$ cat src/rtl/palette_pkg.sv
// Shared types, reset palette contents and the brightness scaling helper
// for the palette controller and its fade engine.
package palette_pkg;

  localparam int PAL_CH_W    = 4;
  localparam int PAL_ENTRIES = 16;

  typedef logic [3*PAL_CH_W-1:0] color_t;

  // Entry 0 first; both banks come out of reset holding this table.
  localparam color_t DEFAULT_PALETTE [PAL_ENTRIES] = '{
    12'hFFF, 12'h121, 12'h999, 12'h454, 12'hDDC, 12'h111, 12'h776, 12'h343,
    12'hFFF, 12'hCCB, 12'h888, 12'h000, 12'hEEE, 12'h232, 12'hEDD, 12'hAAA
  };

  typedef enum logic {
    IDLE   = 1'b0,
    FADING = 1'b1
  } fade_state_t;

  // (c * (level + 1)) >> 4 in 8 bits: level 15 is identity, level 0 is black.
  function automatic logic [PAL_CH_W-1:0] scale_channel(
    input logic [PAL_CH_W-1:0] c,
    input logic [3:0]          level
  );
    logic [7:0] prod;
    prod = 8'(c) * (8'(level) + 8'd1);
    return prod[7:4];
  endfunction

endpackage

$ cat src/rtl/palette_ctrl_if.sv
// Valid/ready shadow-palette write port between game logic and the controller.
interface palette_ctrl_if
  import palette_pkg::*;
#(
  parameter int IDX_W = 4,
  parameter int CH_W  = 4
);
  logic                wr_valid;
  logic                wr_ready;
  logic [IDX_W-1:0]    wr_index;
  logic [3*CH_W-1:0]   wr_color;

  modport master (
    output wr_valid,
    output wr_index,
    output wr_color,
    input  wr_ready
  );

  modport slave (
    input  wr_valid,
    input  wr_index,
    input  wr_color,
    output wr_ready
  );
endinterface

$ cat src/rtl/palette_fader.sv
// Frame-stepped fade engine: holds the brightness level and steps it once
// every FADE_FRAMES frame boundaries until the fade endpoint is reached.
module palette_fader
  import palette_pkg::*;
#(
  parameter int FADE_FRAMES = 4
) (
  input  logic       Clk,
  input  logic       Reset,
  input  logic       frame_start,
  input  logic       fade_start,
  input  logic       fade_dir,
  output logic [3:0] level,
  output logic       fade_busy
);

  localparam int CNT_W = (FADE_FRAMES > 1) ? $clog2(FADE_FRAMES) : 1;
  localparam logic [CNT_W-1:0] CNT_LAST = CNT_W'(FADE_FRAMES - 1);

  fade_state_t      state_reg, state_next;
  logic             dir_reg, dir_next;
  logic [CNT_W-1:0] cnt_reg, cnt_next;
  logic [3:0]       level_reg, level_next;

  always_ff @(posedge Clk or posedge Reset) begin
    if (Reset) begin
      state_reg <= IDLE;
      dir_reg   <= 1'b0;
      cnt_reg   <= '0;
      level_reg <= 4'd15;
    end else begin
      state_reg <= state_next;
      dir_reg   <= dir_next;
      cnt_reg   <= cnt_next;
      level_reg <= level_next;
    end
  end

  always_comb begin
    state_next = state_reg;
    dir_next   = dir_reg;
    cnt_next   = cnt_reg;
    level_next = level_reg;
    case (state_reg)
      IDLE: begin
        if (fade_start) begin
          state_next = FADING;
          dir_next   = fade_dir;
          cnt_next   = '0;
        end
      end
      FADING: begin
        if (frame_start) begin
          if (cnt_reg == CNT_LAST) begin
            cnt_next = '0;
            // Already at the endpoint: leave without touching the level.
            if (dir_reg ? (level_reg == 4'd15) : (level_reg == 4'd0)) begin
              state_next = IDLE;
            end else begin
              level_next = dir_reg ? (level_reg + 4'd1) : (level_reg - 4'd1);
              if (dir_reg ? (level_reg == 4'd14) : (level_reg == 4'd1)) begin
                state_next = IDLE;
              end
            end
          end else begin
            cnt_next = cnt_reg + CNT_W'(1);
          end
        end
      end
      default: state_next = IDLE;
    endcase
  end

  assign level     = level_reg;
  assign fade_busy = (state_reg == FADING);

endmodule

$ cat src/rtl/palette_ctrl.sv
// Double-buffered palette: shadow bank written via valid/ready, published to the
// active bank at a frame boundary; 2-stage lookup with fade scaling.
module palette_ctrl
  import palette_pkg::*;
#(
  parameter int N_ENTRIES       = 16,
  parameter int IDX_W           = 4,
  parameter int CH_W            = 4,
  parameter int TRANSPARENT_IDX = 0,
  parameter int FADE_FRAMES     = 4
) (
  input  logic             Clk,
  input  logic             Reset,
  palette_ctrl_if.slave    wr,
  input  logic             swap_req,
  output logic             swap_pending,
  input  logic             frame_start,
  input  logic             fade_start,
  input  logic             fade_dir,
  output logic             fade_busy,
  input  logic             pix_valid,
  input  logic [IDX_W-1:0] pix_index,
  output logic             pix_out_valid,
  output logic [CH_W-1:0]  pix_red,
  output logic [CH_W-1:0]  pix_green,
  output logic [CH_W-1:0]  pix_blue,
  output logic             pix_transparent
);

  logic [3*CH_W-1:0] shadow_reg [N_ENTRIES];
  logic [3*CH_W-1:0] active_reg [N_ENTRIES];
  logic              swap_pending_reg;
  logic              wr_fire;
  logic              publish;
  logic [3:0]        level;

  logic              s1_valid_reg;
  logic [3*CH_W-1:0] s1_color_reg;
  logic              s1_transp_reg;

  assign wr.wr_ready   = !swap_pending_reg;
  assign wr_fire       = wr.wr_valid && !swap_pending_reg;
  assign publish       = frame_start && swap_pending_reg;
  assign swap_pending  = swap_pending_reg;

  always_ff @(posedge Clk or posedge Reset) begin
    if (Reset) begin
      swap_pending_reg <= 1'b0;
    end else if (publish) begin
      swap_pending_reg <= 1'b0;
    end else if (swap_req) begin
      swap_pending_reg <= 1'b1;
    end
  end

  // Writes are blocked while a publish is pending, so a write and a copy
  // never land on the same edge.
  for (genvar gi = 0; gi < N_ENTRIES; gi++) begin : g_entry
    always_ff @(posedge Clk or posedge Reset) begin
      if (Reset) begin
        shadow_reg[gi] <= DEFAULT_PALETTE[gi];
      end else if (wr_fire && (wr.wr_index == IDX_W'(gi))) begin
        shadow_reg[gi] <= wr.wr_color;
      end
    end

    always_ff @(posedge Clk or posedge Reset) begin
      if (Reset) begin
        active_reg[gi] <= DEFAULT_PALETTE[gi];
      end else if (publish) begin
        active_reg[gi] <= shadow_reg[gi];
      end
    end
  end

  palette_fader #(
    .FADE_FRAMES (FADE_FRAMES)
  ) u_fader (
    .Clk         (Clk),
    .Reset       (Reset),
    .frame_start (frame_start),
    .fade_start  (fade_start),
    .fade_dir    (fade_dir),
    .level       (level),
    .fade_busy   (fade_busy)
  );

  always_ff @(posedge Clk or posedge Reset) begin
    if (Reset) begin
      s1_valid_reg    <= 1'b0;
      s1_color_reg    <= '0;
      s1_transp_reg   <= 1'b0;
      pix_out_valid   <= 1'b0;
      pix_red         <= '0;
      pix_green       <= '0;
      pix_blue        <= '0;
      pix_transparent <= 1'b0;
    end else begin
      s1_valid_reg    <= pix_valid;
      s1_color_reg    <= active_reg[pix_index];
      s1_transp_reg   <= (pix_index == IDX_W'(TRANSPARENT_IDX));
      pix_out_valid   <= s1_valid_reg;
      pix_red         <= scale_channel(s1_color_reg[3*CH_W-1 -: CH_W], level);
      pix_green       <= scale_channel(s1_color_reg[2*CH_W-1 -: CH_W], level);
      pix_blue        <= scale_channel(s1_color_reg[CH_W-1   -: CH_W], level);
      pix_transparent <= s1_transp_reg;
    end
  end

endmodule

$ cat src/flat_wrapper.sv
// flat-port wrapper written by rule: the top's interface ports become plain ports
module palette_ctrl_flat import palette_pkg::*;
#(
  parameter int N_ENTRIES       = 16,
  parameter int IDX_W           = 4,
  parameter int CH_W            = 4,
  parameter int TRANSPARENT_IDX = 0,
  parameter int FADE_FRAMES     = 4
)
  (Clk, Reset, swap_req, swap_pending, frame_start, fade_start, fade_dir, fade_busy, pix_valid, pix_index, pix_out_valid, pix_red, pix_green, pix_blue, pix_transparent, wr_wr_valid, wr_wr_index, wr_wr_color, wr_wr_ready);
  palette_ctrl_if #(.IDX_W(IDX_W), .CH_W(CH_W)) wr_i ();
  input  logic Clk;
  input  logic Reset;
  input  logic swap_req;
  output logic swap_pending;
  input  logic frame_start;
  input  logic fade_start;
  input  logic fade_dir;
  output logic fade_busy;
  input  logic pix_valid;
  input  logic [IDX_W-1:0] pix_index;
  output logic pix_out_valid;
  output logic [CH_W-1:0] pix_red;
  output logic [CH_W-1:0] pix_green;
  output logic [CH_W-1:0] pix_blue;
  output logic pix_transparent;
  input wire logic [$bits(wr_i.wr_valid)-1:0] wr_wr_valid;
  input wire logic [$bits(wr_i.wr_index)-1:0] wr_wr_index;
  input wire logic [$bits(wr_i.wr_color)-1:0] wr_wr_color;
  output wire logic [$bits(wr_i.wr_ready)-1:0] wr_wr_ready;
  assign wr_i.wr_valid = wr_wr_valid;
  assign wr_i.wr_index = wr_wr_index;
  assign wr_i.wr_color = wr_wr_color;
  assign wr_wr_ready = wr_i.wr_ready;
  palette_ctrl #(.N_ENTRIES(N_ENTRIES), .IDX_W(IDX_W), .CH_W(CH_W), .TRANSPARENT_IDX(TRANSPARENT_IDX), .FADE_FRAMES(FADE_FRAMES)) u_core (.Clk(Clk), .Reset(Reset), .wr(wr_i), .swap_req(swap_req), .swap_pending(swap_pending), .frame_start(frame_start), .fade_start(fade_start), .fade_dir(fade_dir), .fade_busy(fade_busy), .pix_valid(pix_valid), .pix_index(pix_index), .pix_out_valid(pix_out_valid), .pix_red(pix_red), .pix_green(pix_green), .pix_blue(pix_blue), .pix_transparent(pix_transparent));
endmodule
$ cat config.mk
export PLATFORM = ihp-sg13g2
export DESIGN_NAME = palette_ctrl_flat
export DESIGN_NICKNAME = d
export VERILOG_FILES = /design/src/rtl/palette_pkg.sv /design/src/rtl/palette_ctrl_if.sv /design/src/rtl/palette_fader.sv /design/src/rtl/palette_ctrl.sv /design/src/flat_wrapper.sv
export SDC_FILE = /design/constraint.sdc
export NUM_CORES = 1
export LEC_CHECK = 0
export ABC_AREA = 1
export BUFFER_PORTS_ARGS = -buffer_cell sg13g2_buf_4
export CORE_ASPECT_RATIO = 1.4
export CORE_MARGIN = 20
export CORE_UTILIZATION = 40
export DETAILED_ROUTE_END_ITERATION = 16
export SLEW_MARGIN = 20
export SYNTH_ARGS = -nofsm -noshare
export SYNTH_HDL_FRONTEND = slang
export SYNTH_SLANG_ARGS = --single-unit
export TNS_END_PERCENT = 20
$ cat constraint.sdc
create_clock -name Clk -period 19.1 [get_ports Clk]
set_input_delay 3.82 -clock Clk [delete_from_list [all_inputs] [get_ports Clk]]
set_output_delay 3.82 -clock Clk [all_outputs]
set_load 0.02 [all_outputs]
$ cat ihp-sg13g2_excerpts/config.mk
# Excerpt of ihp-sg13g2/config.mk
# The design's config.mk overrides what is set with ?=.
export DONT_USE_CELLS += \
sg13g2_lgcp_1 \
sg13g2_sighold \
sg13g2_slgcp_1 \
sg13g2_dfrbp_2
export MIN_ROUTING_LAYER    ?= Metal2
export MAX_ROUTING_LAYER    ?= Metal5
$ cat ihp-sg13g2_excerpts/tech.lef
# Excerpt of ihp-sg13g2/lef/sg13g2_tech.lef
LAYER Metal2
  TYPE ROUTING ;
  DIRECTION VERTICAL ;
  PITCH 0.48 ;
  WIDTH 0.20 ;
END Metal2
LAYER Metal3
  TYPE ROUTING ;
  DIRECTION HORIZONTAL ;
  PITCH 0.42 ;
  WIDTH 0.20 ;
END Metal3
LAYER Metal4
  TYPE ROUTING ;
  DIRECTION VERTICAL ;
  PITCH 0.48 ;
  WIDTH 0.20 ;
END Metal4
LAYER Metal5
  TYPE ROUTING ;
  DIRECTION HORIZONTAL ;
  PITCH 0.42 ;
  WIDTH 0.20 ;
END Metal5
# Excerpt of ihp-sg13g2/lef/sg13g2_stdcell.lef
SITE CoreSite
  CLASS CORE ;
  SIZE 0.48 BY 3.78 ;
END CoreSite
$ cat ihp-sg13g2_excerpts/setRC.tcl
# Excerpt of ihp-sg13g2/setRC.tcl
# Resistance in kohm and capacitance in pF, per um of wire. Final timing uses extracted values instead.
set_layer_rc -layer Metal2 -resistance 2.53519E-03 -capacitance 1.69121E-04
set_layer_rc -layer Metal3 -resistance 1.54329E-03 -capacitance 1.82832E-04
set_layer_rc -layer Metal4 -resistance 6.31424E-04 -capacitance 1.66454E-04
set_layer_rc -layer Metal5 -resistance 6.84051E-04 -capacitance 8.57431E-05
set_wire_rc -signal -resistance 2.07259E-03 -capacitance 1.73072E-04
set_wire_rc -clock -resistance 2.48603E-03 -capacitance 1.44812E-04
$ cat ihp-sg13g2_excerpts/cells.lib
/* Parts of the Liberty data used for synthesis and timing (excerpt, values as in the source).
   Cells: for some kinds of gate, the type with the most instances after synthesis of the first run.
   Some cells of the worst setup path after synthesis of the first run are included. Delay tables
   are given for some arcs of that path. Everything else is left out. */
/* ihp-sg13g2/lib/sg13g2_stdcell_typ_1p20V_25C.lib */
library (sg13g2_stdcell_typ_1p20V_25C) {
  delay_model : table_lookup;
  capacitive_load_unit (1,pf);
  leakage_power_unit : "1pW";
  time_unit : "1ns";
  voltage_unit : "1V";
  nom_temperature : 25;
  nom_voltage : 1.2;
  operating_conditions (sg13g2_stdcell_typ_1p20V_25C) {
    process : 1;
    temperature : 25;
    voltage : 1.2;
  }
  lu_table_template (TIMING_DELAY_7x7ds1) {
    variable_1 : input_net_transition;
    variable_2 : total_output_net_capacitance;
  }
  cell (sg13g2_buf_1) {
    area : 7.2576;
    pin (X) {
      direction : "output";
      function : "A";
      timing () {
        related_pin : "A";
        timing_sense : positive_unate;
        timing_type : combinational;
        cell_rise (TIMING_DELAY_7x7ds1) {
          index_1 ("0.0186, 0.0966, 0.174, 0.3294, 0.6408, 1.263, 2.5074");
          index_2 ("0.001, 0.0234, 0.039, 0.0648, 0.108, 0.18, 0.3");
          values ( \
            "0.0497009, 0.115315, 0.158891, 0.230819, 0.350969, 0.551218, 0.884669", \
            "0.0829743, 0.149228, 0.192875, 0.26469, 0.385024, 0.585176, 0.91895", \
            "0.103788, 0.170779, 0.214343, 0.286279, 0.406452, 0.606907, 0.940268", \
            "0.132908, 0.202704, 0.246186, 0.317797, 0.437829, 0.63809, 0.971759", \
            "0.172056, 0.249008, 0.292117, 0.363637, 0.483223, 0.683356, 1.01661", \
            "0.224761, 0.315172, 0.358203, 0.429152, 0.5489, 0.747993, 1.08054", \
            "0.295565, 0.406667, 0.45348, 0.525325, 0.64542, 0.845755, 1.1786" \
          );
        }
      }
    }
    pin (A) {
      direction : "input";
      capacitance : 0.00226339;
      rise_capacitance : 0.00229273;
      fall_capacitance : 0.00223405;
    }
  }
  cell (sg13g2_dfrbpq_1) {
    area : 48.9888;
    cell_leakage_power : 510.516;
    pin (Q) {
      direction : "output";
      function : "IQ";
    }
    pin (CLK) {
      direction : "input";
      capacitance : 0.00276968;
      rise_capacitance : 0.00296935;
      fall_capacitance : 0.00253673;
    }
    pin (D) {
      direction : "input";
      capacitance : 0.00141962;
      rise_capacitance : 0.00140953;
      fall_capacitance : 0.00142972;
    }
    pin (RESET_B) {
      direction : "input";
      capacitance : 0.00508666;
      rise_capacitance : 0.00509659;
      fall_capacitance : 0.00507838;
    }
    ff (IQ,IQN) {
      clear : "RESET_B'";
      clocked_on : "CLK";
      next_state : "D";
    }
  }
  cell (sg13g2_mux2_1) {
    area : 18.144;
    cell_leakage_power : 246.339;
    pin (X) {
      direction : "output";
      function : "(!S*A0)+(S*A1)";
    }
    pin (A0) {
      direction : "input";
      capacitance : 0.00278055;
      rise_capacitance : 0.00282301;
      fall_capacitance : 0.00273808;
    }
    pin (A1) {
      direction : "input";
      capacitance : 0.00288461;
      rise_capacitance : 0.0029269;
      fall_capacitance : 0.00284232;
    }
    pin (S) {
      direction : "input";
      capacitance : 0.00505031;
      rise_capacitance : 0.00509659;
      fall_capacitance : 0.00500403;
    }
  }
  cell (sg13g2_nand2_1) {
    area : 7.2576;
    cell_leakage_power : 81.2456;
    pin (Y) {
      direction : "output";
      function : "!(A*B)";
      timing () {
        related_pin : "A";
        timing_sense : negative_unate;
        timing_type : combinational;
        cell_fall (TIMING_DELAY_7x7ds1) {
          index_1 ("0.0186, 0.0966, 0.174, 0.3294, 0.6408, 1.263, 2.5074");
          index_2 ("0.001, 0.0234, 0.039, 0.0648, 0.108, 0.18, 0.3");
          values ( \
            "0.0301493, 0.124142, 0.187883, 0.29313, 0.469409, 0.762919, 1.25192", \
            "0.0529312, 0.165599, 0.230177, 0.335584, 0.511926, 0.805905, 1.2946", \
            "0.0657727, 0.201198, 0.27019, 0.377409, 0.55381, 0.84744, 1.33675", \
            "0.083334, 0.257155, 0.338092, 0.455491, 0.636576, 0.930417, 1.41947", \
            "0.108238, 0.339725, 0.442995, 0.58445, 0.789091, 1.09727, 1.58804", \
            "0.142924, 0.458353, 0.594399, 0.778627, 1.03151, 1.38982, 1.91688", \
            "0.191579, 0.617376, 0.80621, 1.05328, 1.38733, 1.84044, 2.47157" \
          );
        }
      }
    }
    pin (A) {
      direction : "input";
      capacitance : 0.00288593;
      rise_capacitance : 0.00292764;
      fall_capacitance : 0.00284422;
    }
    pin (B) {
      direction : "input";
      capacitance : 0.00297812;
      rise_capacitance : 0.00309603;
      fall_capacitance : 0.0028602;
    }
  }
  cell (sg13g2_nor4_1) {
    area : 10.8864;
    pin (Y) {
      direction : "output";
      function : "!(A+B+C+D)";
      timing () {
        related_pin : "D";
        timing_sense : negative_unate;
        timing_type : combinational;
        cell_rise (TIMING_DELAY_7x7ds1) {
          index_1 ("0.0186, 0.0966, 0.174, 0.3294, 0.6408, 1.263, 2.5074");
          index_2 ("0.001, 0.0234, 0.039, 0.0648, 0.108, 0.18, 0.3");
          values ( \
            "0.0712824, 0.340684, 0.524092, 0.827121, 1.33399, 2.17858, 3.58569", \
            "0.0957404, 0.36616, 0.550425, 0.854404, 1.36177, 2.2068, 3.61504", \
            "0.114737, 0.393262, 0.577371, 0.881373, 1.38924, 2.23396, 3.64324", \
            "0.142229, 0.450934, 0.636209, 0.939482, 1.44672, 2.29249, 3.70033", \
            "0.181979, 0.553765, 0.752806, 1.06226, 1.56895, 2.41377, 3.82111", \
            "0.239627, 0.705366, 0.941185, 1.28362, 1.81035, 2.65385, 4.05714", \
            "0.326447, 0.919395, 1.21411, 1.62979, 2.23262, 3.13332, 4.55137" \
          );
        }
      }
    }
    pin (A) {
      direction : "input";
      capacitance : 0.00298675;
      rise_capacitance : 0.0029524;
      fall_capacitance : 0.00302109;
    }
    pin (B) {
      direction : "input";
      capacitance : 0.003003;
      rise_capacitance : 0.00299387;
      fall_capacitance : 0.00301212;
    }
    pin (C) {
      direction : "input";
      capacitance : 0.00297233;
      rise_capacitance : 0.00298617;
      fall_capacitance : 0.00295848;
    }
    pin (D) {
      direction : "input";
      capacitance : 0.00283259;
      rise_capacitance : 0.00292446;
      fall_capacitance : 0.00274073;
    }
  }
  cell (sg13g2_o21ai_1) {
    area : 9.072;
    cell_leakage_power : 126.64;
    pin (Y) {
      direction : "output";
      function : "!((A1+A2)*B1)";
    }
    pin (A1) {
      direction : "input";
      capacitance : 0.00337155;
      rise_capacitance : 0.00346418;
      fall_capacitance : 0.00327892;
    }
    pin (A2) {
      direction : "input";
      capacitance : 0.0033406;
      rise_capacitance : 0.00352754;
      fall_capacitance : 0.00315366;
    }
    pin (B1) {
      direction : "input";
      capacitance : 0.00320963;
      rise_capacitance : 0.00329962;
      fall_capacitance : 0.00311964;
    }
  }
}
Word level (Yosys, flattened, before mapping)
Cells that the tools add are included.
{"block": "word_totals", "regBits": 421, "in_bits": 28}
{"block": "op_classes", "n_addsub": 4, "mul": 3, "magnitude_cmp": 1, "n_eq_ne": 21, "n_mux": 18, "bitwise_logic": 3, "n_reduce_logical": 26}
{"cell": "$bmux 12 s4", "n": 1}
{"cell": "$eq 4x4->1 const B", "n": 10}
{"cell": "$mul 4x8->8", "n": 3}
{"cell": "$mux 12", "n": 2}
{"cell": "$logic_and 1x1->1", "n": 18}
{"cell": "$eq 4x3->1 const B", "n": 4}
{"cell": "$logic_not 4->1", "n": 3}
{"cell": "$mux 1", "n": 9}
{"cell": "$eq 4x1->1 const B", "n": 2}
{"cell": "$eq 4x2->1 const B", "n": 2}
{"cell": "$mux 2", "n": 3}
{"cell": "$add 4x1->5 const B", "n": 1}
{"cell": "$ge 5x5->1 const B", "n": 1}
{"cell": "$not 4->5", "n": 1}
{"cell": "$add 4x1->4 const B", "n": 1}
{"cell": "$mux 4", "n": 1}
{"cell": "$ne 2x2->1 const B", "n": 2}
{"cell": "$pmux 2 s2", "n": 1}
{"cell": "$reduce_and 2->1", "n": 2}
{"cell": "$reduce_and 4->1", "n": 1}
{"cell": "$sub 4x1->4 const B", "n": 1}
{"cell": "$add 2x1->2 const B", "n": 1}
{"cell": "$eq 2x2->1 const B", "n": 1}
{"cell": "$not 1->1", "n": 2}
{"cell": "other kinds (3)", "n": 3}

Longest topological paths before layout
Gate-level depths: netlist of the first run.
{"block": "depth", "depth_word": 7, "depth_mapped": 17}

Modules after synthesis
From an unflattened synthesis of the first run, not the netlist that was laid out.
{"block": "hier_totals", "hier_cells": 1792, "hier_area_um2": 33821.3}
{"mod": "palette_ctrl", "n_inst": 1, "cells_per_inst": 1728, "area_each_um2": 32975.8, "seq_area_each_um2": 20232.4}
{"mod": "palette_fader", "n_inst": 1, "cells_per_inst": 64, "area_each_um2": 845.5, "seq_area_each_um2": 391.9}

Worst setup path before layout of the first run
OpenSTA, ideal clock, no wires.
{"block": "synth_path", "kind": "input to register", "startpoint": "in wr_wr_index[0]", "endpoint": "reg u_core.shadow_reg[0] (netlist bit)", "setup_ps": 130, "arrival_ps": 4650, "t_required_ps": 18970, "path_slack_ps": 14320, "cell_stages": 6, "path_buffers": 2, "path_cell_list": "buf_1 > inv_1 > nor4_1 > nand2_1 > buf_1 > o21ai_1"}
{"block": "synth_between", "elab_chain_len": 2}
{"item": "from (decl)", "line_no": "flat_wrapper.sv:28", "text": "input wire logic [$bits(wr_i.wr_index)-1:0] wr_wr_index;"}
{"item": "$eq 4x4->1", "line_no": "palette_ctrl.sv:62", "text": "end else if (wr_fire && (wr.wr_index == IDX_W'(gi))) begin"}
{"item": "$logic_and 1x1->1", "line_no": "palette_ctrl.sv:62"}
{"item": "to (signal, indexed assignment)", "line_no": "palette_ctrl.sv:61", "text": "shadow_reg[gi] <= DEFAULT_PALETTE[gi];"}
{"item": "to (signal, indexed assignment)", "line_no": "palette_ctrl.sv:63", "text": "shadow_reg[gi] <= wr.wr_color;"}
{"item": "to (decl)", "line_no": "palette_ctrl.sv:30", "text": "logic [3*CH_W-1:0] shadow_reg [N_ENTRIES];"}
No other way between the ends.
A chain may end at the register's enable or synchronous reset.

Cells and area after synthesis of the first run, for the excerpt's cell types
{"cell_type": "dfrbpq_1", "n": 421, "total_area_um2": 20624.3}
{"cell_type": "o21ai_1", "n": 317, "total_area_um2": 2875.8}
{"cell_type": "nand2_1", "n": 303, "total_area_um2": 2199.1}
{"cell_type": "mux2_1", "n": 159, "total_area_um2": 2884.9}
{"cell_type": "buf_1", "n": 118, "total_area_um2": 856.4}
{"cell_type": "nor4_1", "n": 3, "total_area_um2": 32.7}
{"cell_type": "other types (27)", "n": 506, "total_area_um2": 4495.1}
{"cell_type": "all cells", "n": 1827, "total_area_um2": 33968.3}

Cell delays on the worst setup path before layout of the first run
OpenSTA, ideal clock, no wires.
{"block": "synth_launch", "kind": "input to register", "port_arrival_ns": 3.8200}
{"cell_type": "buf_1", "arc": "A->X", "edges": "rise->rise", "input_transition_ns": 0.0000, "load_cap_pF": 0.0184, "cell_delay_ns": 0.0925}
{"cell_type": "inv_1", "arc": "A->Y", "edges": "rise->fall", "input_transition_ns": 0.0834, "load_cap_pF": 0.0144, "cell_delay_ns": 0.0804}
{"cell_type": "nor4_1", "arc": "D->Y", "edges": "fall->rise", "input_transition_ns": 0.0608, "load_cap_pF": 0.0117, "cell_delay_ns": 0.2136}
{"cell_type": "nand2_1", "arc": "A->Y", "edges": "rise->fall", "input_transition_ns": 0.2558, "load_cap_pF": 0.0158, "cell_delay_ns": 0.1782}
{"cell_type": "buf_1", "arc": "A->X", "edges": "fall->fall", "input_transition_ns": 0.1400, "load_cap_pF": 0.0315, "cell_delay_ns": 0.1724}
{"cell_type": "o21ai_1", "arc": "A2->Y", "edges": "fall->rise", "input_transition_ns": 0.1051, "load_cap_pF": 0.0014, "cell_delay_ns": 0.0932}
{"block": "synth_path_end", "arrival_ns": 4.6502, "t_required_ns": 18.9698, "path_slack_ns": 14.3197}

==> metrics.yaml, run 1 <==
floorplanning:
  die-area_sq_um: 110000
  initial_core_util: 0.406
  row_count: 90
  nWellTaps: 0
  fp.dieH_um: 385
  io_pins: 45
  core_area_sq_um: 83600
  die_w_um: 286
synthesis:
  yosys-top-cells-area: "dfrbpq_1 61%, mux2_1 8.5%, o21ai_1 8.5%"
  yosys_register_bits: 421
  ys_dominant_reg_cell: "dfrbpq_1"
  syn-cell-area_sq_um: 34000
  synth_top_cell_area_share: 0.607
  synth_warnings: 1
  synth_comb_area_leader: "compound AO/OA/AOI/OAI gates"
  synth-xor-area-share: 0.00769
  ys_seq_area_frac: 0.607
  avgSynthCellArea_sq_um: 18.6
  synth.distinct_cells: 33
  postSynthCellCount: 1827
  synth_compound_area_frac: 0.130
  yosys.area_share.simple: 0.124
  syn_nets: 1855
  synth.area.mux_share: 0.0849
  yosysTopAreaCell: "dfrbpq_1"
grt:
  grt_pass1_wl_um: 98700
  grt_max_degree: 9
  overflow: 0
  antenna_found_initial: 0
  grt.total_usage: 0.0768
  grt_pass1_vias: 13812
setup_path:
  crit_buf_inv: 10
  cpMostUsedCell: "buf_1"
  cp_max_fo: 8
  cp.required_ns: 19.20
  cp-startpoint: "Reset"
  reg2reg_from: "u_core.swap_pending"
  crit_family: "buffers and inverters"
  worst-path-stages: 10
  cp-end-kind: "asynchronous set/reset pin"
  cp.arrival_ns: 5.72
  cpPeakStageDelay_ns: 0.24
  crit_path_start_kind: "primary input"
  rr_endpoint: "u_core.active_reg[160]"
  critPathKind: "primary input to asynchronous set/reset pin"
  slowest_stage: "buf_1"
  path_cells: "buf_4, inv_1, buf_1, buf_1, buf_1, buf_1, buf_1, buf_1, buf_1, buf_1"
  crit_end: "u_core.active_reg[35]"
  r2r_cells: 7
  rrSetupSlack_ns: 16.99
detailed_routing:
  detail_route.iter0.violations: 737
  routed_wl_um: 65000
  post-route-drc-count: 0
  wl_per_cell_um: 32.1
  wl_metal4_um: 1850
  wl_metal2_um: 36000
  ant_nets: 0
  drtPass1Iterations: 5
  metal3WireLength_um: 27100
  via_per_inst: 6.79
  via_count: 13748
  top_layer_used: "Metal5"
timing:
  rsz0062_at_grt: "false"
  finalSetupTns_ns: 0
  hold_viol: 0
  setup_ws_ns: 13.48
  max-slew-margin-rel: 0.784
  drv_fanout: 0
  setup_violations: 0
  skew_ns: 0.00492
  worst_slew_pin_slew_ns: 0.542
  maxSlewViolCount: 0
  fmaxAchievable_mhz: 178
  fin_crit_sh: 0.294
  min_period_ns: 5.62
power_and_ir_drop:
  sequentialPowerShare: 0.579
  power.switching_uw: 564
  leakage_nw: 3090
  clockPowerShare: 0.273
  power_density_nw_per_um2: 72.6
  p_int_mw: 2.20
  combinationalPowerShare: 0.148
  switching_share: 0.204
  worst_ir_drop_vdd_v: 0.00221
clock_network:
  cts_root_buffer: "buf_16"
  cts.sinks: 421
  cts_resized: 0
  cts_tree: "done"
  clockBufferDepth: 3
  holdBufCountCts: 0
  cts_setup_buffers: 0
  path_clk_slew_ns: 0.02
  cts_made_buffers: 62
  clkLatencyLatePin_ns: 0.28
  cts_max_level: 3
finish:
  final_cell_mix: "421 x dfrbpq_1, 317 x o21ai_1, 303 x nand2_1, 210 x buf_1, 159 x mux2_1"
  layout.cells.non_filler: 2024
  diodes: 0
  final_common_cell: "dfrbpq_1"
  drive_gt1_frac: 0.0766
  fin_util: 0.456
  layout.nets: 2050
  synthToLayoutAreaGrowth_pct: 12.3
placement:
  routabilityCongestion: 0.470
  placed_cells: 1958
  hpwlAfterDp_um: 49000
  io_buffers: 44
  pre_cts_slack_ns: 13.20
status:
  status: "completed"
job:
  max-cap-violations: 0
worst_hold_path:
  hold_path_class: "register to register"
  holdPathStages: 0
synthesized netlist by cell type, types with 6 or more instances:
| cell | instances |
|---|---|
| mux2_1 | 159 |
| dfrbpq_1 | 421 |
| xor2_1 | 9 |
| a21o_1 | 12 |
| nor2_2 | 16 |
| nor2_1 | 61 |
| o21ai_1 | 317 |
| inv_1 | 105 |
| nor2b_1 | 20 |
| xnor2_1 | 9 |
| nand3b_1 | 11 |
| a21oi_1 | 116 |
| nand3_1 | 58 |
| nand2_2 | 17 |
| buf_1 | 118 |
| nand2b_1 | 13 |
| a22oi_1 | 25 |
| nor3_1 | 6 |
| nand2_1 | 303 |
cell families after synthesis:
logic type | Yosys count
buffers and inverters | 233
AND/OR/NAND/NOR | 522
AO/OA/AOI/OAI | 474
flip-flops | 421
multiplexers | 159
XOR/XNOR | 18
worst register-to-register path, stage by stage, from the launching register on:
cell	delay, ns
dfrbpq_1	0.32
nand2_1	0.28
buf_1	0.22
buf_1	0.26
buf_1	0.23
buf_1	0.21
buf_1	0.26
mux2_1	0.21
cell type report:
type	instances	area, sq um
Clock buffer	66	2970
Fill cell	4770	45500
Sequential cell	421	20600
Timing Repair Buffer	254	2160
Multi-Input combinational cell	1173	11800
Inverter	110	626
per-stage QoR:
stage | total power [mW] | instance area, sq um | hold WS, ns
6_report | 2.77 | 38200 | 0.203
5_1_grt | 2.86 | 38200 | 0.212
4_1_cts | 2.77 | 38200 | 0.210
3_5_place_dp | 2.02 | 35200 | 0.197
3_3_place_gp | 2.00 | 35200 | 0.190
2_1_floorplan | 1.94 | 34000 | 0.184
worst min path at each step:
stage                                       to                 from
final                     u_core.pix_out_valid  u_core.s1_valid_reg
after global routing      u_core.pix_out_valid  u_core.s1_valid_reg
after CTS                 u_core.pix_out_valid  u_core.s1_valid_reg
after detailed placement  u_core.pix_out_valid  u_core.s1_valid_reg
after global placement    u_core.pix_out_valid  u_core.s1_valid_reg
after floorplan           u_core.pix_out_valid  u_core.s1_valid_reg
routing by layer:
layer   GRT usage  vias up
Metal5          0        -
Metal1          -     6894
Metal2      0.199     6570
Metal3      0.115      278
Metal4    0.00128        6
power groups by stage:
stage	registers, mW	logic (mW)	clock network, mW
4_1_cts	1.60	0.411	0.756
3_3_place_gp	1.61	0.396	0
6_report	1.60	0.411	0.755
3_5_place_dp	1.61	0.409	0
2_1_floorplan	1.62	0.325	0
5_1_grt	1.62	0.459	0.784
No activity file was read; power rests on OpenSTA's default activity.
==> run 2: changes to the inputs <==
- clock period: 19.1 -> 5.1 ns (I/O delays scaled with it)
==> run 2 against run 1 <==
Compared with the run above:
- critical path depth down 3
- die area unchanged
- non-clock buffer count up 2
- register-to-register slack worse by 14 ns
- largest power group unchanged
- sequential share of layout area about the same
- routed wire length up 1.1%
- clock power rose to 3.7 times the previous value
- sequential power rose to 3.8 times the previous value
- worst setup slack worse by 11 ns
==> metrics.yaml, run 2 (synthesis results as in run 1) <==
setup_path:
  cp-end-kind: "register"  # was asynchronous set/reset pin
  cp.required_ns: 5.25  # was 19.20 ns
  crit_end: "u_core.shadow_reg[139]"  # was u_core.active_reg[35]
  crit_path_start_kind: "primary input"  # unchanged
  rrSetupSlack_ns: 3.21  # was 16.99 ns
  cp.arrival_ns: 2.46  # was 5.72 ns
  rr_endpoint: "u_core.pix_red[2]"  # was u_core.active_reg[160]
  cp-startpoint: "wr_wr_valid"  # was Reset
  critPathKind: "primary input to register"  # was primary input to asynchronous set/reset pin
  r2r_cells: 13  # was 7
  cp_max_fo: 8  # unchanged
  reg2reg_from: "u_core.u_fader.level[0]"  # was u_core.swap_pending
floorplanning:
  nWellTaps: 0  # unchanged
  die-area_sq_um: 110000  # unchanged
  core_area_sq_um: 83600  # unchanged
  initial_core_util: 0.406  # unchanged
  row_count: 90  # unchanged
  fp.dieH_um: 385  # unchanged
  die_w_um: 286  # unchanged
  io_pins: 45  # unchanged
power_and_ir_drop:
  leakage_nw: 3100  # was 3090 nW
  worst_ir_drop_vdd_v: 0.00467  # was 0.00221 V
  power_density_nw_per_um2: 272  # was 72.6 nW/um^2
  finalPower_mw: 10.4  # was 2.77 mW
detailed_routing:
  post-route-drc-count: 0  # unchanged
  wl_metal2_um: 36000  # about the same
  drtPass1Iterations: 4  # was 5
  detail_route.iter0.violations: 793  # was 737
  routed_wl_um: 65700  # was 65000 um
  top_layer_used: "Metal5"  # unchanged
  via_per_inst: 6.82  # was 6.79
  via_count: 13819  # was 13748
  wl_per_cell_um: 32.4  # was 32.1 um
  ant_nets: 0  # unchanged
  metal3WireLength_um: 26700  # was 27100 um
  wl_metal4_um: 2980  # was 1850 um
clock_network:
  path_clk_slew_ns: 0.02  # about the same
  cts_setup_buffers: 0  # unchanged
  cts_made_buffers: 62  # unchanged
  cts_tree: "done"  # unchanged
  cts.sinks: 421  # unchanged
  clkLatencyLatePin_ns: 0.29  # was 0.28 ns
  cts_root_buffer: "buf_16"  # unchanged
  holdBufCountCts: 0  # unchanged
  cts_max_level: 3  # unchanged
  cts_resized: 0  # unchanged
  clockBufferDepth: 3  # unchanged
finish:
  diodes: 0  # unchanged
  multi_input_area_sq_um: 11800  # unchanged
  synthToLayoutAreaGrowth_pct: 12.4  # was 12.3%
  layout.cells.non_filler: 2026  # was 2024
  drive_gt1_frac: 0.0770  # was 0.0766
  fin_util: 0.457  # was 0.456
  final_common_cell: "dfrbpq_1"  # unchanged
  final_cell_mix: "421 x dfrbpq_1, 317 x o21ai_1, 303 x nand2_1, 212 x buf_1, 159 x mux2_1"  # was 421 x dfrbpq_1, 317 x o21ai_1, 303 x nand2_1, 210 x buf_1, 159 x mux2_1
  nFillCells: 4736  # was 4770
  layout.nets: 2052  # was 2050
  final-seq-area_sq_um: 20600  # unchanged
grt:
  antenna_found_initial: 0  # unchanged
  grt_pass1_vias: 13758  # was 13812
  grt_max_degree: 9  # unchanged
  grt_pass1_wl_um: 100000  # was 98700 um
  overflow: 0  # unchanged
  grt.total_usage: 0.0781  # was 0.0768
timing:
  maxSlewViolCount: 0  # unchanged
  setup_ws_ns: 2.79  # was 13.48 ns
  max-slew-margin-rel: 0.830  # was 0.784
  fmaxAchievable_mhz: 433
  fin_crit_sh: 0.452
  min_period_ns: 2.31
  finalSetupTns_ns: 0  # unchanged
  setup_violations: 0  # unchanged
  drv_fanout: 0  # unchanged
  hold_viol: 0  # unchanged
  worst_slew_pin_slew_ns: 0.426  # was 0.542 ns
  rsz0062_at_grt: "false"  # unchanged
  skew_ns: 0.00620  # was 0.00492 ns
placement:
  pre_cts_slack_ns: 2.52  # was 13.20 ns
  io_buffers: 44  # unchanged
  hpwlAfterDp_um: 50300  # was 49000 um
  routabilityCongestion: 0.473  # was 0.470
  placed_cells: 1960  # was 1958
status:
  status: "completed"  # unchanged
worst_hold_path:
  hold_path_class: "register to register"  # unchanged
job:
  max-cap-violations: 0  # unchanged
==> run 2: cell count changes in the layout (fill, tap and decap cells not counted) <==
cell / change
inv_2: +1
inv_1: -1
buf_1: +2
==> run 2: area by class of cell <==
type                    count  area share
inverters                 110      0.0164
clock buffers              66      0.0779
multi-input cells        1173       0.308
flip-flops and latches    421       0.540
repair buffers            256      0.0570
==> run 2: worst min-delay path by stage <==
| stage | from | to | depth (start not counted) |
|---|---|---|---|
| after global placement | u_core.s1_valid_reg | u_core.pix_out_valid | 0 |
| after detailed placement | u_core.s1_valid_reg | u_core.pix_out_valid | 0 |
| after CTS | u_core.s1_valid_reg | u_core.pix_out_valid | 0 |
| after global routing | u_core.s1_valid_reg | u_core.pix_out_valid | 0 |
| after floorplan | u_core.s1_valid_reg | u_core.pix_out_valid | 0 |
| final | u_core.s1_valid_reg | u_core.pix_out_valid | 0 |
==> run 2: power by group <==
part / internal (mW) / switching [mW]
logic: 0.697 / 0.845
registers: 5.68 / 0.345
clock network: 1.86 / 0.957
==> run 2: layer usage <==
layer | vias up | track usage
Metal3 | 383 | 0.114
Metal2 | 6537 | 0.205
Metal1 | 6897 | -
Metal4 | 2 | 0.00251
Metal5 | - | 0
==> run 2: metrics by stage <==
stage | hold slack, ns | instance area [sq um]
floorplan | 0.184 | 34000
global placement | 0.189 | 35200
detailed placement | 0.191 | 35200
CTS | 0.198 | 38200
global route | 0.204 | 38200
finish | 0.195 | 38200
==> run 2: critical path, stage by stage <==
cell and delay [ns]:
buf_4 0.06, inv_1 0.05, nor3_1 0.34, nand3_1 0.41, buf_1 0.24, buf_1 0.21, o21ai_1 0.12
==> run 3: changes to the inputs <==
- clock period: 5.1 -> 2.2 ns (I/O delays scaled with it)
==> run 3 against run 2 <==
Compared with the run above:
- clock skew is 0.0011 ns higher
- global-route usage grew 0.22 points
- worst setup slack got worse by 2.4 ns
- total power increased by 130%
- cell count increased by 2.0%
- count of clock-buffer cells in the layout unchanged
- die area unchanged
- largest cell class unchanged
==> metrics.yaml, run 3 (synthesis results as in run 1) <==
status:
  status: "completed"  # unchanged
power_and_ir_drop:
  power_density_nw_per_um2: 624  # was 272 nW/um^2
  combinationalPowerShare: 0.150  # was 0.148
  sequentialPowerShare: 0.578  # was 0.580
  worst_ir_drop_vdd_v: 0.0237  # was 0.00467 V
  leakage_nw: 3070  # was 3100 nW
  power.switching_mw: 4.99  # was 2.15 mW
  switching_share: 0.207  # was 0.206
  clockPowerShare: 0.272  # about the same
  p_int_mw: 19.1  # was 8.25 mW
grt:
  grt_pass1_wl_um: 103000  # was 100000 um
  grt_use_metal3: 0.119  # was 0.114
  grt.busiest_layer: "Metal2"  # unchanged
  grt_pass1_vias: 14136  # was 13758
  grt_use_metal2: 0.208  # was 0.205
  use_metal4: 0.00271  # was 0.00251
  grt.total_usage: 0.0803  # was 0.0781
  overflow: 0  # unchanged
  grt_max_degree: 9  # unchanged
  antenna_found_initial: 0  # unchanged
clock_network:
  cts_tree: "done"  # unchanged
  cts.sinks: 421  # unchanged
  cts_setup_buffers: 0  # unchanged
  holdBufCountCts: 0  # unchanged
  clockBufferDepth: 3  # unchanged
  path_clk_slew_ns: 0.03  # was 0.02 ns
  clkLatencyLatePin_ns: 0.29  # about the same
  cts_made_buffers: 62  # unchanged
  cts_root_buffer: "buf_16"  # unchanged
  cts_resized: 0  # unchanged
  cts_max_level: 3  # unchanged
detailed_routing:
  post-route-drc-count: 0  # unchanged
  drtPass1Iterations: 5  # was 4
  wl_per_cell_um: 32.7  # was 32.4 um
  via_count: 14116  # was 13819
  routed_wl_um: 67600  # was 65700 um
  ant_nets: 0  # unchanged
  detail_route.iter0.violations: 754  # was 793
  via_per_inst: 6.83  # was 6.82
setup_path:
  cp.required_ns: 2.37  # was 5.25 ns
  worst-path-stages: 12  # was 7
  cp-startpoint: "u_core.u_fader.level[0]"  # was wr_wr_valid
  slowest_stage: "nand3_1"  # unchanged
  rr_endpoint: "u_core.pix_blue[2]"  # was u_core.pix_red[2]
  reg2reg_from: "u_core.u_fader.level[0]"  # unchanged
  rrSetupSlack_ns: 0.36  # was 3.21 ns
  crit_buf_inv: 2  # was 4
  cp-end-kind: "register"  # unchanged
  critPathKind: "register to register"  # was primary input to register
  r2r_cells: 12  # was 13
  path_cells: "xor2_1, buf_1, nand3_1, inv_1, nand3_1, nand3_1, nand2_2, nor2b_1, a21oi_2, nor2b_1, nor3_1, nor2b_1"  # was buf_4, inv_1, nor3_1, nand3_1, buf_1, buf_1, o21ai_1
  cp.arrival_ns: 2.01  # was 2.46 ns
  crit_family: "simple AND/OR/NAND/NOR gates"  # unchanged
  crit_path_start_kind: "register"  # was primary input
  crit_end: "u_core.pix_blue[2]"  # was u_core.shadow_reg[139]
  cpPeakStageDelay_ns: 0.30  # was 0.41 ns
  cp_max_fo: 8  # unchanged
finish:
  layout.nets: 2093  # was 2052
  drive_gt1_frac: 0.0987  # was 0.0770
  final_cell_mix: "421 x dfrbpq_1, 317 x o21ai_1, 303 x nand2_1, 205 x buf_1, 159 x mux2_1"  # was 421 x dfrbpq_1, 317 x o21ai_1, 303 x nand2_1, 212 x buf_1, 159 x mux2_1
  final_common_cell: "dfrbpq_1"  # unchanged
  synthToLayoutAreaGrowth_pct: 13.8  # was 12.4%
  diodes: 0  # unchanged
  nFillCells: 4733  # was 4736
floorplanning:
  row_count: 90  # unchanged
  nWellTaps: 0  # unchanged
  core_area_sq_um: 83600  # unchanged
  die-area_sq_um: 110000  # unchanged
  initial_core_util: 0.406  # unchanged
  io_pins: 45  # unchanged
  die_w_um: 286  # unchanged
  fp.dieH_um: 385  # unchanged
timing:
  maxSlewViolCount: 0  # unchanged
  setup_violations: 0  # unchanged
  finalSetupTns_ns: 0  # unchanged
  skew_ns: 0.00729  # was 0.00620 ns
  fmaxAchievable_mhz: 542
  hold_viol: 0  # unchanged
  setup_ws_ns: 0.355  # was 2.79 ns
  min_period_ns: 1.84
  drv_fanout: 0  # unchanged
  whs_ns: 0.195  # about the same
  worst_slew_pin_slew_ns: 0.452  # was 0.426 ns
  max-slew-margin-rel: 0.820  # was 0.830
  fin_crit_sh: 0.838
  rsz0062_at_grt: "false"  # unchanged
worst_hold_path:
  hold_path_class: "register to register"  # unchanged
job:
  max-cap-violations: 0  # unchanged
placement:
  routabilityCongestion: 0.478  # was 0.473
  io_buffers: 44  # unchanged
  pre_cts_slack_ns: 0.274  # was 2.52 ns
  hpwlAfterDp_um: 51100  # was 50300 um
-- run 3: cell type report --
class | instances | area (sq um) | area share
timing repair buffer | 297 | 2660 | 0.0687
multi-input combinational | 1173 | 11800 | 0.304
inverter | 110 | 639 | 0.0165
sequential | 421 | 20600 | 0.533
clock buffer | 66 | 2970 | 0.0769
-- run 3: per-stage QoR --
step / std cells / cell area [sq um] / util / total power [mW]
detailed placement: 2001 / 35700 / 0.427 / 17.6
global placement: 2001 / 35700 / 0.427 / 17.5
global route: 2067 / 38700 / 0.462 / 25.0
CTS: 2067 / 38700 / 0.462 / 24.2
floorplan: 1827 / 34000 / - / 16.6
finish: 2067 / 38700 / 0.462 / 24.1
-- run 3: worst min path at each step --
stage	from	end	slack, ns	cells after the start
after global placement	u_core.s1_valid_reg	u_core.pix_out_valid	0.19	0
after floorplan	u_core.s1_valid_reg	u_core.pix_out_valid	0.18	0
after detailed placement	u_core.s1_valid_reg	u_core.pix_out_valid	0.19	0
after CTS	pix_valid	u_core.s1_valid_reg	0.19	1
final	u_core.s1_valid_reg	u_core.pix_out_valid	0.19	0
after global routing	pix_valid	u_core.s1_valid_reg	0.18	1
-- run 3: metal layers --
| metal | vias to the layer above | wire length (um) | part of all wire |
|---|---|---|---|
| Metal1 | 6986 | - | - |
| Metal2 | 6744 | 36700 | 0.54 |
| Metal3 | 376 | 28100 | 0.42 |
| Metal4 | 10 | 2780 | 0.041 |
| Metal5 | - | 60 | 0.00089 |
-- run 3: power by group through the flow --
stage               registers [mW]  clock network (mW)  logic (mW)
finish                        14.0                6.56        3.61
global route                  14.1                6.84        4.03
CTS                           14.0                6.60        3.60
detailed placement            14.0                   0        3.58
global placement              14.0                   0        3.46
floorplan                     13.8                   0        2.82
